## src/rtl/x_delay_finder.sv

```systemverilog
// ---------------------------------------------------------------------------
// x_delay_finder
// Measures the clock-cycle latency of a loopback path so firmware can program
// the shift-register delay line with a verified value. A 1-clock probe pulse
// is fired into the path and the clocks until its echo returns are counted.
// This repeats NTRIAL times. The block then reports the min/max latency, a
// stability flag, a timeout flag and a spurious-echo flag.
//
// Parameters
//   MXDLY   delay select width; max measurable latency = (1<<MXDLY)-1 clocks
//   NTRIAL  probe trials per measurement, 1..255
//
// Ports
//   clock     in   system clock, rising edge
//   reset_n   in   synchronous reset, active low
//   start     in   1-clock measurement request, ignored while busy
//   echo      in   returned probe from the path under test
//   probe     out  1-clock probe pulse into the path
//   busy      out  measurement in progress
//   done      out  1-clock pulse, result outputs valid from this cycle
//   dly_min   out  smallest latency over trials that returned
//   dly_max   out  largest latency over trials that returned
//   stable    out  all trials returned with identical latency
//   timeout   out  at least one trial saw no echo
//   spurious  out  an echo arrived while the path was being drained
// ---------------------------------------------------------------------------
module x_delay_finder #(
    parameter int MXDLY  = 4,
    parameter int NTRIAL = 4
) (
    input  logic             clock,
    input  logic             reset_n,
    input  logic             start,
    input  logic             echo,
    output logic             probe,
    output logic             busy,
    output logic             done,
    output logic [MXDLY-1:0] dly_min,
    output logic [MXDLY-1:0] dly_max,
    output logic             stable,
    output logic             timeout,
    output logic             spurious
);

    localparam int MXSR = 1 << MXDLY;
    localparam logic [MXDLY-1:0] CNT_LAST = MXDLY'(MXSR - 1);
    localparam logic [7:0] TRIAL_LAST = 8'(NTRIAL);

    typedef enum logic [2:0] {IDLE, FIRE, LISTEN, GAP, DONE} state_t;

    state_t           state;
    logic [MXDLY-1:0] cnt;
    logic             gap_last;
    logic [7:0]       trial;
    logic [MXDLY-1:0] acc_min;
    logic [MXDLY-1:0] acc_max;
    logic             tmo;
    logic             spur;
    logic             ok;

    // The gap drains the path for MXSR+1 cycles: cnt sweeps 0..MXSR-1 and
    // gap_last adds the final cycle, so cnt can stay MXDLY bits wide.
    // Results are latched on the transition into DONE so they are already
    // visible in the cycle where done is high; an echo on that very last gap
    // cycle is folded into spurious directly.
    always_ff @(posedge clock) begin
        if (!reset_n) begin
            state    <= IDLE;
            cnt      <= '0;
            gap_last <= 1'b0;
            trial    <= '0;
            acc_min  <= '0;
            acc_max  <= '0;
            tmo      <= 1'b0;
            spur     <= 1'b0;
            ok       <= 1'b0;
            probe    <= 1'b0;
            busy     <= 1'b0;
            done     <= 1'b0;
            dly_min  <= '0;
            dly_max  <= '0;
            stable   <= 1'b0;
            timeout  <= 1'b0;
            spurious <= 1'b0;
        end else begin
            probe <= 1'b0;
            done  <= 1'b0;
            case (state)
                IDLE: begin
                    if (start) begin
                        busy    <= 1'b1;
                        trial   <= '0;
                        acc_min <= '1;
                        acc_max <= '0;
                        tmo     <= 1'b0;
                        spur    <= 1'b0;
                        ok      <= 1'b0;
                        cnt     <= '0;
                        probe   <= 1'b1;
                        state   <= FIRE;
                    end
                end
                FIRE: begin
                    if (echo) begin
                        // Latency 0: min becomes 0, max is unchanged.
                        acc_min  <= '0;
                        ok       <= 1'b1;
                        cnt      <= '0;
                        gap_last <= 1'b0;
                        state    <= GAP;
                    end else begin
                        cnt   <= MXDLY'(1);
                        state <= LISTEN;
                    end
                end
                LISTEN: begin
                    if (echo) begin
                        if (cnt < acc_min) acc_min <= cnt;
                        if (cnt > acc_max) acc_max <= cnt;
                        ok       <= 1'b1;
                        cnt      <= '0;
                        gap_last <= 1'b0;
                        state    <= GAP;
                    end else if (cnt == CNT_LAST) begin
                        tmo      <= 1'b1;
                        cnt      <= '0;
                        gap_last <= 1'b0;
                        state    <= GAP;
                    end else begin
                        cnt <= cnt + 1'b1;
                    end
                end
                GAP: begin
                    if (echo) spur <= 1'b1;
                    if (gap_last) begin
                        trial <= trial + 8'd1;
                        if (trial + 8'd1 == TRIAL_LAST) begin
                            busy     <= 1'b0;
                            done     <= 1'b1;
                            dly_min  <= ok ? acc_min : '0;
                            dly_max  <= ok ? acc_max : '0;
                            stable   <= ok & ~tmo & (acc_min == acc_max);
                            timeout  <= tmo;
                            spurious <= spur | echo;
                            state    <= DONE;
                        end else begin
                            cnt   <= '0;
                            probe <= 1'b1;
                            state <= FIRE;
                        end
                    end else begin
                        if (cnt == CNT_LAST) gap_last <= 1'b1;
                        cnt <= cnt + 1'b1;
                    end
                end
                DONE: begin
                    state <= IDLE;
                end
                default: begin
                    state <= IDLE;
                    busy  <= 1'b0;
                end
            endcase
        end
    end

endmodule
```

## config.mk

```make
export PLATFORM = asap7
export DESIGN_NAME = x_delay_finder
export DESIGN_NICKNAME = d
export VERILOG_FILES = /design/src/rtl/x_delay_finder.sv
export SDC_FILE = /design/constraint.sdc
export NUM_CORES = 1
export LEC_CHECK = 0
export ABC_AREA = 1
export BUFFER_PORTS_ARGS = -buffer_cell BUFx2_ASAP7_75t_R
export CORE_MARGIN = 1.5
export CORE_UTILIZATION = 50
export CORNER = BC
export CTS_CLUSTER_DIAMETER = 50
export DETAILED_ROUTE_END_ITERATION = 16
export HOLD_SLACK_MARGIN = 2.0
export PLACE_DENSITY = 0.7
export SLEW_MARGIN = 20
export SYNTH_ARGS = -nofsm -noshare
export SYNTH_HDL_FRONTEND = slang
export SYNTH_SLANG_ARGS = --single-unit
export TNS_END_PERCENT = 5
```

## constraint.sdc

```tcl
# times in ps, capacitances in fF
create_clock -name clock -period 251 [get_ports clock]
set_clock_uncertainty 15 [all_clocks]
set_input_delay 25.1 -clock clock [delete_from_list [all_inputs] [get_ports clock]]
set_output_delay 25.1 -clock clock [all_outputs]
set_load 2 [all_outputs]
```

# [Yosys cells after proc, flatten, opt, wreduce, memory -nomap -nowiden]
# Index checks and enable logic that the tools add are counted.
[totals] reg_bits=41 elab_cells=116 in_bits=4
[classes] bitwise=5 eq_ne=20 n_reduce_logical=21 add_sub_neg=2 n_mux=49 n_lt_le_gt_ge=2
[op_table] op="2-to-1 mux 4 bit" count=13
[op_table] op="AND reduction 3 bit" count=8
[op_table] op="!= test 2 bit, second input constant" count=10
[op_table] op="2-to-1 mux 1 bit" count=18
[op_table] op="2-to-1 mux 8 bit" count=2
[op_table] op="case mux 4 bit (4 select lines)" count=1
[op_table] op="case mux 8 bit (2 select lines)" count=1
[op_table] op="2-to-1 mux 3 bit" count=5
[op_table] op="case mux 3 bit (4 select lines)" count=1
[op_table] op="case mux 4 bit (3 select lines)" count=1
[op_table] op="AND reduction 4 bit" count=3
[op_table] op="adder 8 x 1 -> 8 bit, second input constant" count=1
[op_table] op="equality test 8 x 3 -> 1 bit, second input constant" count=1
[op_table] op="case mux 1 bit (2 select lines)" count=4
[op_table] op="case mux 4 bit (2 select lines)" count=1
[op_table] op="equality test 3 x 2 -> 1 bit, second input constant" count=2
[op_table] op="!= test 3 bit, second input constant" count=2
[op_table] op="case mux 1 bit (3 select lines)" count=2
[op_table] op="nonzero test 2 bit" count=3
[op_table] op="nonzero test 3 bit" count=2
[op_table] op="AND reduction 5 bit" count=1
[op_table] op="adder 4 x 1 -> 4 bit, second input constant" count=1
[op_table] op="equality test 4 bit" count=1
[op_table] op="equality test 4 bit, second input constant" count=1
[op_table] op="12 further kinds" count=14

# [Logic depth before layout (Yosys ltp)]
# Gate-level depths: netlist (run 1).
[depth] word_depth=5 mapped_depth=11 ltp_nobuf=9

# [Worst setup path before layout (run 1)]
# No wires, ideal clock.
[synth_path] path_type="reg-to-reg" startpoint="reg trial[5]" endpoint="reg dly_max[0]" setup_slack_ps=37.0 stages_incl_launch_ff=10 synth_period_minus_slack_ps=214.0 t_required_ps=222.1 arrival_ps=185.1 setup_ps=13.9 path_cell_list="DFFHQNx1 > NOR3x1 > NAND2x1 > NAND2x2 > NAND2x2 > NOR3x2 > INVx4 > BUFx12f > NAND2x1 > AOI21x1"
[synth_between] elab_chain_len=3
[synth_lines] item="start, declared" line_no="54" source="logic [7:0] trial;"
[synth_lines] item="start signal, assigned" line_no="136" source="trial <= trial + 8'd1;"
[synth_lines] item="adder 8 x 1 -> 8 bit" line_no="137" source="if (trial + 8'd1 == TRIAL_LAST) begin"
[synth_lines] item="equality test 8 x 3 -> 1 bit" line_no="137"
[synth_lines] item="AND reduction 3 bit (no line)"
[synth_lines] item="end signal, assigned" line_no="141" source="dly_max <= ok ? acc_max : '0;"
[synth_lines] item="end, declared" line_no="39" source="output logic [MXDLY-1:0] dly_max,"
# Every way passes these cells.
# A chain may end at the register's enable or synchronous reset.

# [Worst setup path in the final report (run 1)]
[layout_path] startpoint="reg state[1]" endpoint="reg trial[3]"
[layout_between] elab_chain_len=3 word_cells_on_any_way=7
[layout_lines] item="start, declared" line_no="51" source="state_t state;"
[layout_lines] item="start signal, assigned" line_no="68" source="state <= IDLE;"
[layout_lines] item="start signal, assigned" line_no="100" source="state <= FIRE;"
[layout_lines] item="start signal, assigned" line_no="110" source="state <= GAP;"
[layout_lines] item="equality test 3 x 2 -> 1 bit / zero test 3 bit (equally long branches)" line_no="88" source="case (state)"
[layout_lines] item="!= test 2 bit (no line) / nonzero test 2 bit (equally long branches)"
[layout_lines] item="AND reduction 3 bit (no line)"
# Parallel ways exist; a longest one is shown, timed or not.

==> results of run 1 <==
-- report_power, final --
group	leakage (nW)	switching, mW	internal [mW]	total (mW)
Combinational	17.7	0.229	0.165	0.394
Sequential	6.72	0.0533	0.302	0.355
Clock	0.810	0.0877	0.0919	0.180
Total	25.3	0.370	0.559	0.929
-- metal layers --
metal,wire [um],part of all wire (%)
M7,0,0
M6,0,0
M5,12,2.0
M4,32,5.4
M3,286,49
M2,259,44
-- worst max-delay path by stage --
stage	cells past startpoint	startpoint	slack (ps)	endpoint
after CTS	7	state[1]	26	trial[3]
after floorplan	9	trial[5]	37	dly_max[0]
after global routing	9	trial[1]	16	dly_max[1]
after detailed placement	7	state[1]	26	trial[3]
final	7	state[1]	24	trial[3]
after global placement	7	state[1]	26	trial[3]
-- placed cells by master (no fill, tap or decap), drive strengths merged --
| cell type | instances |
|---|---|
| BUF | 34 |
| AND5 | 1 |
| AOI22 | 4 |
| AOI211 | 1 |
| AND2 | 22 |
| AO21 | 16 |
| INV | 53 |
| NOR3 | 3 |
| NOR2 | 29 |
| OR4 | 3 |
| AOI21 | 33 |
| OAI22 | 1 |
| DFFHQN | 41 |
| OR3 | 1 |
| AND3 | 17 |
| OA21 | 4 |
| XNOR2 | 5 |
| AO22 | 2 |
| NAND3 | 2 |
| XOR2 | 1 |
| OAI21 | 20 |
| NAND2 | 43 |
-- layout make-up --
type	count	area (um^2)
Clock inverter	1	0.0729
Clock buffer	7	0.919
Multi-Input combinational cell	208	21.7
Sequential cell	41	12.0
Tap cell	62	1.81
Inverter	52	2.42
Timing Repair Buffer	27	2.10
Fill cell	423	30.9
-- metrics by stage --
stage / power, mW / cells / setup slack [ps] / hold slack [ps] / utilization [%]
after floorplan: 0.715 / 310 / 37.0 / 19.0 / -
after global placement: 0.757 / 385 / 26.2 / 19.9 / 55.2
after detailed placement: 0.756 / 385 / 26.2 / 20.2 / 55.2
after CTS: 0.933 / 398 / 25.7 / 4.56 / 57.1
after global routing: 0.961 / 398 / 16.5 / 5.00 / 57.1
final: 0.929 / 398 / 24.5 / 4.51 / 57.1
-- worst max-delay path: cells and delay by family (launching register included) --
| family | cells | cell delay, ps |
|---|---|---|
| compound gates | 1 | 23 |
| xor+xnor | 1 | 27 |
| buf+inv | 1 | 16 |
| flops | 1 | 57 |
| simple gates | 4 | 77 |
-- registers in the layout, summed over array words and instances (netlist names), 3 cells and up --
register  count
trial         8
acc_max       4
acc_min       4
cnt           4
dly_max       4
dly_min       4
state         3
-- cell usage after synthesis (5+ instances only) --
cell      instances  area [um^2]
INVx1            45         1.97
DFFHQNx1         41         12.0
NAND2x1          40         3.50
AOI21x1          33         3.85
NOR2x1           26         2.27
AND2x2           20         1.75
OAI21x1          20         2.33
AND3x1           17         1.49
AO21x1           16         1.40
BUFx2             6        0.437
INVx2             5        0.292
XNOR2x2           5        0.802
-- logic make-up after synthesis --
logic type,Yosys count
AO/OA/AOI/OAI,81
flip-flops,41
AND/OR/NAND/NOR,121
buffers and inverters,61
XOR/XNOR,6
==> impl_metrics.py, run 1 <==
metrics = {
    "setup_path": {
        "cp_cell_sequence": "INVx3 > AND3x1 > AO21x1 > NOR2x1 > NAND2x1 > XNOR2x2 > NOR2x1",
        "r2r-end": "trial[3]",
        "crit_top_cell": "NOR2x1",
        "crit_type": "reg2reg",
        "reg2regPathDepth": 7,
        "reg2reg_from": "state[1]",
        "crit_arrival_ps": 244,
        "rrSetupSlack_ps": 24,
        "cp_max_fo": 7,
        "cp-end-kind": "register",
        "crit_path_top_delay_cell": "DFFHQNx1",
        "max_stage_delay_ps": 57,
        "start_kind": "register",
        "crit_required_ps": 268,
    },
    "clocking": {
        "clock_path_buffers": 2,
        "numCtsBuffers": 5,
        "path_clk_slew_ps": 31,
        "cts_tree": "built",
        "ctsHoldBuffers": 5,
        "clk_latency_ps": 40,
        "cts-resized-gates": 0,
        "ctsHtreeMaxLevel": 2,
        "cts-root-buf": "BUFx2",
        "cts_setup_buffers": 0,
        "cts_sinks": 41,
    },
    "floorplan": {
        "die_w_um": 11.6,
        "row_count": 31,
        "floorplan.die_area_um2": 135,
        "start_util_pct": 51.6,
        "die_h_um": 11.6,
        "coreArea_um2": 71.9,
        "pin_count": 18,
    },
    "timing": {
        "finalMaxSlewViolations": 0,
        "max_freq_mhz": 4410,
        "hold_viol_final": 0,
        "setup_violations": 0,
        "period_needed_ps": 227,
        "finalSetupTns_ps": 0,
        "period_share_pct": 90.3,
        "relSlewSlack_pct": 69.3,
        "worstMarginPinSlew_ps": 98.2,
        "rsz0062_at_grt": "false",
    },
    "detailed_routing": {
        "vias_per_cell": 6.06,
        "routedWlPerCell_um": 1.48,
        "postRouteAntennaNets": 0,
        "firstDrtPassIters": 2,
        "drc": 0,
        "drt_wl_total_um": 589,
        "vias": 2412,
        "drtIter0Drc": 58,
    },
    "synth": {
        "synth-compound-area-share_pct": 24.7,
        "synth_comb_area_leader": "simple AND/OR/NAND/NOR gates",
        "synth-xor-area-share_pct": 2.59,
        "synthFlopType": "DFFHQNx1",
        "yosysUniqueCellTypes": 31,
        "avgSynthCellArea_um2": 0.120,
        "ys_seq_area_share_pct": 32.2,
        "synthesis.area_um2": 37.1,
        "yosysWarnings": 1,
        "async_flop_share_pct": 0,
        "synth_cells": 310,
        "syn_nets": 314,
        "synth_seq_cells": 41,
        "synth_fa_ha_area_share_pct": 0,
        "yosys.area_share.simple_pct": 31.3,
    },
    "global_routing": {
        "grt_pass1_vias": 2353,
        "grt_pass1_wl_um": 1020,
        "grt_max_degree": 15,
        "grt.m2_usage_pct": 13.1,
        "grt.overflow.total": 0,
        "track_usage_pct": 5.61,
        "busiest_layer": "M2",
        "globalRoutem3Util_pct": 11.3,
        "globalRoutem4Util_pct": 1.50,
    },
    "min_path": {
        "min_from": "echo",
        "timing.hold.worst.class": "in2reg",
        "worstHoldPathCells": 4,
        "holdPathEnd": "spurious",
    },
    "place": {
        "place.gp.congestion": 0.510,
        "hpwlAfterDp_um": 471,
        "dpl_cell_area_um2": 39.7,
        "io_buffers": 17,
    },
    "run": {
        "max_cap_violations": 0,
    },
    "finish": {
        "area_growth_pct": 10.5,
        "final_area_um2": 41.0,
        "drive_gt1_share_pct": 24.1,
        "num_antenna_cells": 0,
        "nNetsFinal": 339,
    },
    "pwr": {
        "ir_drop_uv": 6830,
        "leakage_nw": 25.3,
        "power.density_nw_per_um2": 22700,
    },
    "outcome": {
        "status": "finished, final reports clean",
    },
}
No activity file was read; power rests on OpenSTA's default activity.
==> run 2: changes to the inputs <==
ABC_AREA = default   (was 1)
BUFFER_PORTS_ARGS = -buffer_cell BUFx4_ASAP7_75t_R   (was -buffer_cell BUFx2_ASAP7_75t_R)
==> run 2 against run 1 <==
  * Highest routed layer unchanged
  * First-iteration DRC count is 22% higher
  * Critical path depth decreased by 1
  * Cell count decreased by 12%
==> impl_metrics.py, run 2 <==
metrics = {
    "outcome": {
        "status": "finished, final reports clean",
    },
    "detailed_routing": {
        "drtIter0Drc": 71,
        "m4_length_um": 34,
        "routedWlPerCell_um": 1.64,
        "vias_per_cell": 6.62,
        "postRouteAntennaNets": 0,
        "drc": 0,
        "drt_wl_total_um": 579,
        "wl_m2_um": 259,
        "wl_m3_um": 276,
        "firstDrtPassIters": 4,
        "vias": 2331,
    },
    "setup_path": {
        "reg2regPathDepth": 6,
        "cp_max_fo": 12,
        "crit_type": "reg2reg",
        "crit_arrival_ps": 244,
        "crit_required_ps": 268,
        "start_kind": "register",
        "startpoint": "state[0]",
        "cp-end-kind": "register",
        "rrSetupSlack_ps": 24,
        "reg2reg_from": "state[0]",
        "r2r-end": "trial[3]",
    },
    "floorplan": {
        "pin_count": 18,
        "die_w_um": 11.2,
        "start_util_pct": 51.0,
        "coreArea_um2": 66.5,
        "row_count": 30,
        "floorplan.die_area_um2": 126,
        "die_h_um": 11.2,
    },
    "timing": {
        "worstMarginPinSlew_ps": 70.9,
        "rsz0062_at_grt": "false",
        "period_needed_ps": 227,
        "fin_ws_ps": 24.3,
        "period_share_pct": 90.3,
        "max_freq_mhz": 4410,
        "setup_violations": 0,
        "finalSetupTns_ps": 0,
        "relSlewSlack_pct": 77.8,
        "hold_viol_final": 0,
        "finalMaxSlewViolations": 0,
    },
    "synth": {
        "synth_cells": 273,
        "synthFlopType": "DFFHQNx1",
        "synth_top_area_share_pct": 35.3,
        "syn_nets": 277,
        "synth_top_area_cell": "DFFHQNx1",
        "yosysUniqueCellTypes": 33,
        "yosysMostFrequentCell": "DFFHQNx1",
        "synth_seq_cells": 41,
        "ys_seq_area_share_pct": 35.3,
        "synthesis.area_um2": 33.9,
        "synth_common_cells": "DFFHQNx1 (41), INVx1 (25), OR3x1 (22), AND3x1 (20), OA21x2 (20)",
        "ys_top_cells_by_area": "DFFHQNx1 (35%), OA21x2 (6.0%), OR3x1 (5.7%)",
        "yosysWarnings": 1,
        "avgSynthCellArea_um2": 0.124,
        "async_flop_share_pct": 0,
    },
    "pwr": {
        "p_total_uw": 614,
        "leakage_nw": 24.7,
        "power.density_nw_per_um2": 16400,
        "p_switching_uw": 193,
        "ir_drop_uv": 4260,
        "swShare_pct": 31.4,
        "pwr-share-clk_pct": 22.5,
        "seq_power_share_pct": 47.3,
        "p_int_uw": 422,
        "pwr-share-comb_pct": 30.1,
    },
    "clocking": {
        "numCtsBuffers": 5,
        "clk_latency_ps": 40,
        "ctsHtreeMaxLevel": 2,
        "path_clk_slew_ps": 27,
        "cts_sinks": 41,
        "cts-root-buf": "BUFx2",
        "cts_tree": "built",
        "cts_setup_buffers": 0,
        "clock_path_buffers": 2,
    },
    "finish": {
        "area_growth_pct": 10.7,
        "final_cell_mix": "DFFHQNx1 (41), INVx1 (25), OR3x1 (22)",
        "nNetsFinal": 296,
        "largest_register": "trial",
        "fin_util_pct": 56.4,
        "largest_register_ffs": 8,
        "num_antenna_cells": 0,
        "drive_gt1_share_pct": 34.6,
        "layout_commonest_cell": "DFFHQNx1",
    },
    "min_path": {
        "timing.hold.worst.class": "in2reg",
        "min_from": "reset_n",
        "holdPathEnd": "cnt[1]",
        "worstHoldPathCells": 3,
    },
    "run": {
        "max_cap_violations": 0,
    },
    "place": {
        "hpwlAfterDp_um": 442,
        "io_buffers": 17,
        "dp_worst_setup_slack_ps": 24.7,
        "place.gp.congestion": 0.524,
    },
    "global_routing": {
        "grt_pass1_vias": 2169,
        "grt.overflow.total": 0,
        "grt_max_degree": 28,
        "grt_pass1_wl_um": 983,
        "track_usage_pct": 5.85,
    },
}
## run 2: how the worst max path moves through the flow
stage                 endpoint  slack (ps)  cells after the start
floorplan           acc_min[2]          44                      6
global placement      trial[3]          27                      6
detailed placement    trial[3]          25                      6
CTS                   trial[3]          25                      6
global route          trial[3]          16                      6
finish                trial[3]          24                      6
## run 2: critical path, cell delays in order (launching register included)
cell and delay [ps]:
DFFHQNx1 69, AND3x1 27, AO21x1 16, NAND2x2 14, OR4x1 33, XOR2x2 26, AND3x1 17
## run 2: power by group through the flow
stage	Sequential [mW]	Clock (mW)	Combinational, mW
after floorplan	0.293	0	0.174
after global placement	0.300	0	0.183
after detailed placement	0.301	0	0.184
after CTS	0.291	0.142	0.185
after global routing	0.292	0.147	0.192
final	0.291	0.138	0.185
## run 2: cell type report
type | count | area (um^2)
Inverter | 28 | 1.27
Multi-Input combinational cell | 189 | 19.2
Fill cell | 379 | 29.0
Timing Repair Buffer | 27 | 2.64
Tap cell | 60 | 1.75
Clock buffer | 6 | 0.598
Clock inverter | 1 | 0.0729
Sequential cell | 41 | 12.0
## run 2: per-stage QoR
step / std cells / hold slack, ps / cell area, um^2
4_1_cts: 352 / 8.02 / 37.5
3_5_place_dp: 343 / 32.6 / 36.7
5_1_grt: 352 / 7.88 / 37.5
3_3_place_gp: 343 / 32.1 / 36.7
2_1_floorplan: 273 / 22.9 / 33.9
6_report: 352 / 10.5 / 37.5
## run 2: logic make-up (layout without fill, tap and decap cells)
| group | Yosys count | after routing | share of synthesized area, % |
|---|---|---|---|
| buffers and inverters | 43 | 62 | 7.96 |
| adder cells (fa/ha/maj) | 1 | 1 | 0.387 |
| AND/OR/NAND/NOR | 112 | 112 | 30.4 |
| flip-flops | 41 | 41 | 35.3 |
| AO/OA/AOI/OAI | 69 | 69 | 22.6 |
| XOR/XNOR | 7 | 7 | 3.31 |
## run 2: routing by layer
metal | vias to the layer above | global-route usage [%] | share of wire (%)
M1 | 986 | - | -
M2 | 1260 | 13.8 | 45
M3 | 74 | 11.5 | 48
M4 | 11 | 1.96 | 5.9
M5 | 0 | 1.20 | 1.6
M6 | 0 | 0 | 0
M7 | - | 0 | 0
## run 2: repair_timing
item	CTS	global route
endpoints found under the hold margin	11	0
resized for setup	0	0
endpoints found under the setup margin	0	0
hold buffers	2	0
==> run 3: changes to the inputs <==
BUFFER_PORTS_ARGS = -buffer_cell BUFx2_ASAP7_75t_R   (was -buffer_cell BUFx4_ASAP7_75t_R)
clock period = 273 ps   (was 251 ps; I/O delays follow)
==> run 3 against run 2 <==
  * Worst hold slack lost 7.5 ps
  * Flip-flop and latch count unchanged
  * First-iteration DRC count is 5.6% higher
  * Cell count fell by 1.7%
  * Largest cell class unchanged
==> impl_metrics.py, run 3 (same netlist as run 2, synthesis figures left out) <==
metrics = {
    "finish": {
        "area_growth_pct": 7.62,
        "drive_gt1_share_pct": 33.2,
        "instances_no_fill": 346,
        "final_cell_mix": "DFFHQNx1 (41), INVx1 (25), OR3x1 (22), BUFx2 (22)",
        "num_antenna_cells": 0,
        "largest_register": "trial",
        "nNetsFinal": 290,
        "final_area_um2": 36.5,
        "largest_register_ffs": 8,
        "layout_commonest_cell": "DFFHQNx1",
    },
    "timing": {
        "period_share_pct": 81.9,
        "finalSetupTns_ps": 0,
        "max_freq_mhz": 4470,
        "rsz0062_at_grt": "false",
        "hold_viol_final": 0,
        "finalMaxSlewViolations": 0,
        "relSlewSlack_pct": 76.8,
        "setup_violations": 0,
        "period_needed_ps": 224,
        "worstMarginPinSlew_ps": 74.3,
    },
    "place": {
        "dpl_cell_area_um2": 35.8,
        "hpwlAfterDp_um": 420,
        "dpl.cell_count": 339,
        "place.gp.congestion": 0.520,
        "io_buffers": 17,
    },
    "detailed_routing": {
        "postRouteAntennaNets": 0,
        "routedWlPerCell_um": 1.65,
        "m4_length_um": 43,
        "vias_per_cell": 6.64,
        "firstDrtPassIters": 3,
        "drc": 0,
        "wl_m3_um": 262,
        "wl_m2_um": 256,
        "drtIter0Drc": 75,
        "vias": 2297,
        "drt_wl_total_um": 571,
    },
    "clocking": {
        "cts_tree": "built",
        "numCtsBuffers": 5,
        "clock_path_buffers": 2,
        "path_clk_slew_ps": 28,
        "cts-root-buf": "BUFx2",
        "cts_setup_buffers": 0,
        "cts-resized-gates": 0,
        "cts_sinks": 41,
        "ctsHtreeMaxLevel": 2,
        "ctsHoldBuffers": 0,
        "clk_latency_ps": 40,
    },
    "floorplan": {
        "pin_count": 18,
        "die_h_um": 11.2,
        "start_util_pct": 51.0,
        "die_w_um": 11.2,
        "floorplan.die_area_um2": 126,
        "row_count": 30,
        "coreArea_um2": 66.5,
    },
    "pwr": {
        "leakage_nw": 23.5,
        "power.density_nw_per_um2": 15300,
        "ir_drop_uv": 3490,
    },
    "global_routing": {
        "grt_pass1_vias": 2147,
        "grt.overflow.total": 0,
        "grt_max_degree": 28,
        "grt_pass1_wl_um": 969,
        "track_usage_pct": 5.73,
    },
    "setup_path": {
        "reg2reg_from": "state[1]",
        "start_kind": "register",
        "r2r-end": "stable",
        "cp_cell_sequence": "INVx1 > AND3x2 > AND2x2 > AND5x1 > OA21x2",
        "max_stage_delay_ps": 42,
        "cp-end-kind": "register",
        "crit_path_top_delay_cell": "DFFHQNx1",
        "reg2regPathDepth": 5,
        "crit_arrival_ps": 241,
        "crit_required_ps": 290,
        "cp_max_fo": 15,
        "crit_type": "reg2reg",
        "rrSetupSlack_ps": 49,
    },
    "min_path": {
        "timing.hold.worst.class": "in2reg",
        "min_from": "start",
        "holdPathEnd": "trial[1]",
        "worstHoldPathCells": 3,
    },
    "outcome": {
        "status": "finished, final reports clean",
    },
    "run": {
        "max_cap_violations": 0,
    },
}
[run 3: cell count changes in the layout (fill, tap and decap cells not counted)]
| cell | delta |
|---|---|
| BUFx2 | +15 |
| BUFx3 | -3 |
| BUFx4 | -17 |
| BUFx6f | -1 |
[run 3: layout make-up]
| cell class | instances | area, um^2 |
|---|---|---|
| timing repair buffer | 21 | 1.59 |
| clock buffer | 6 | 0.598 |
| fill | 353 | 30.0 |
| clock inverter | 1 | 0.0729 |
| multi-input combinational | 189 | 19.2 |
| sequential | 41 | 12.0 |
| tap | 60 | 1.75 |
| inverter | 28 | 1.27 |
[run 3: worst max-delay path: cells and delay by family (launching register included)]
kind            cells  cell delay (ps)
flops               1               42
simple gates        3              103
buf+inv             1               37
compound gates      1               17
[run 3: power by group]
| part | switching [mW] | internal, mW | leakage (nW) |
|---|---|---|---|
| logic | 0.0798 | 0.0843 | 16.3 |
| registers | 0.0207 | 0.246 | 6.72 |
| clock network | 0.0748 | 0.0518 | 0.495 |
[run 3: worst max-delay path by stage]
stage	startpoint	to	slack, ps	cells after the start
6_report	state[1]	stable	49	5
5_1_grt	state[1]	stable	43	5
4_1_cts	state[1]	stable	51	5
3_5_place_dp	state[1]	stable	50	5
3_3_place_gp	state[1]	stable	51	5
2_1_floorplan	cnt[1]	acc_min[2]	66	6
[run 3: metrics by stage]
stage | power (mW) | utilization, % | hold slack (ps) | worst slack (ps)
after global placement | 0.438 | 53.8 | 32.0 | 51.5
after global routing | 0.574 | 54.8 | 2.12 | 42.8
after detailed placement | 0.439 | 53.8 | 32.5 | 49.8
after floorplan | 0.429 | - | 25.1 | 65.5
after CTS | 0.559 | 54.8 | 2.28 | 50.8
final | 0.557 | 54.8 | 2.99 | 49.4
[run 3: metal layers]
metal / global-route usage [%] / vias up / part of all wire (%)
M6: 0 / 0 / 0
M5: 1.16 / 0 / 1.4
M4: 1.93 / 11 / 7.5
M1: - / 974 / -
M3: 10.8 / 80 / 46
M2: 14.0 / 1232 / 45
M7: 0 / - / 0
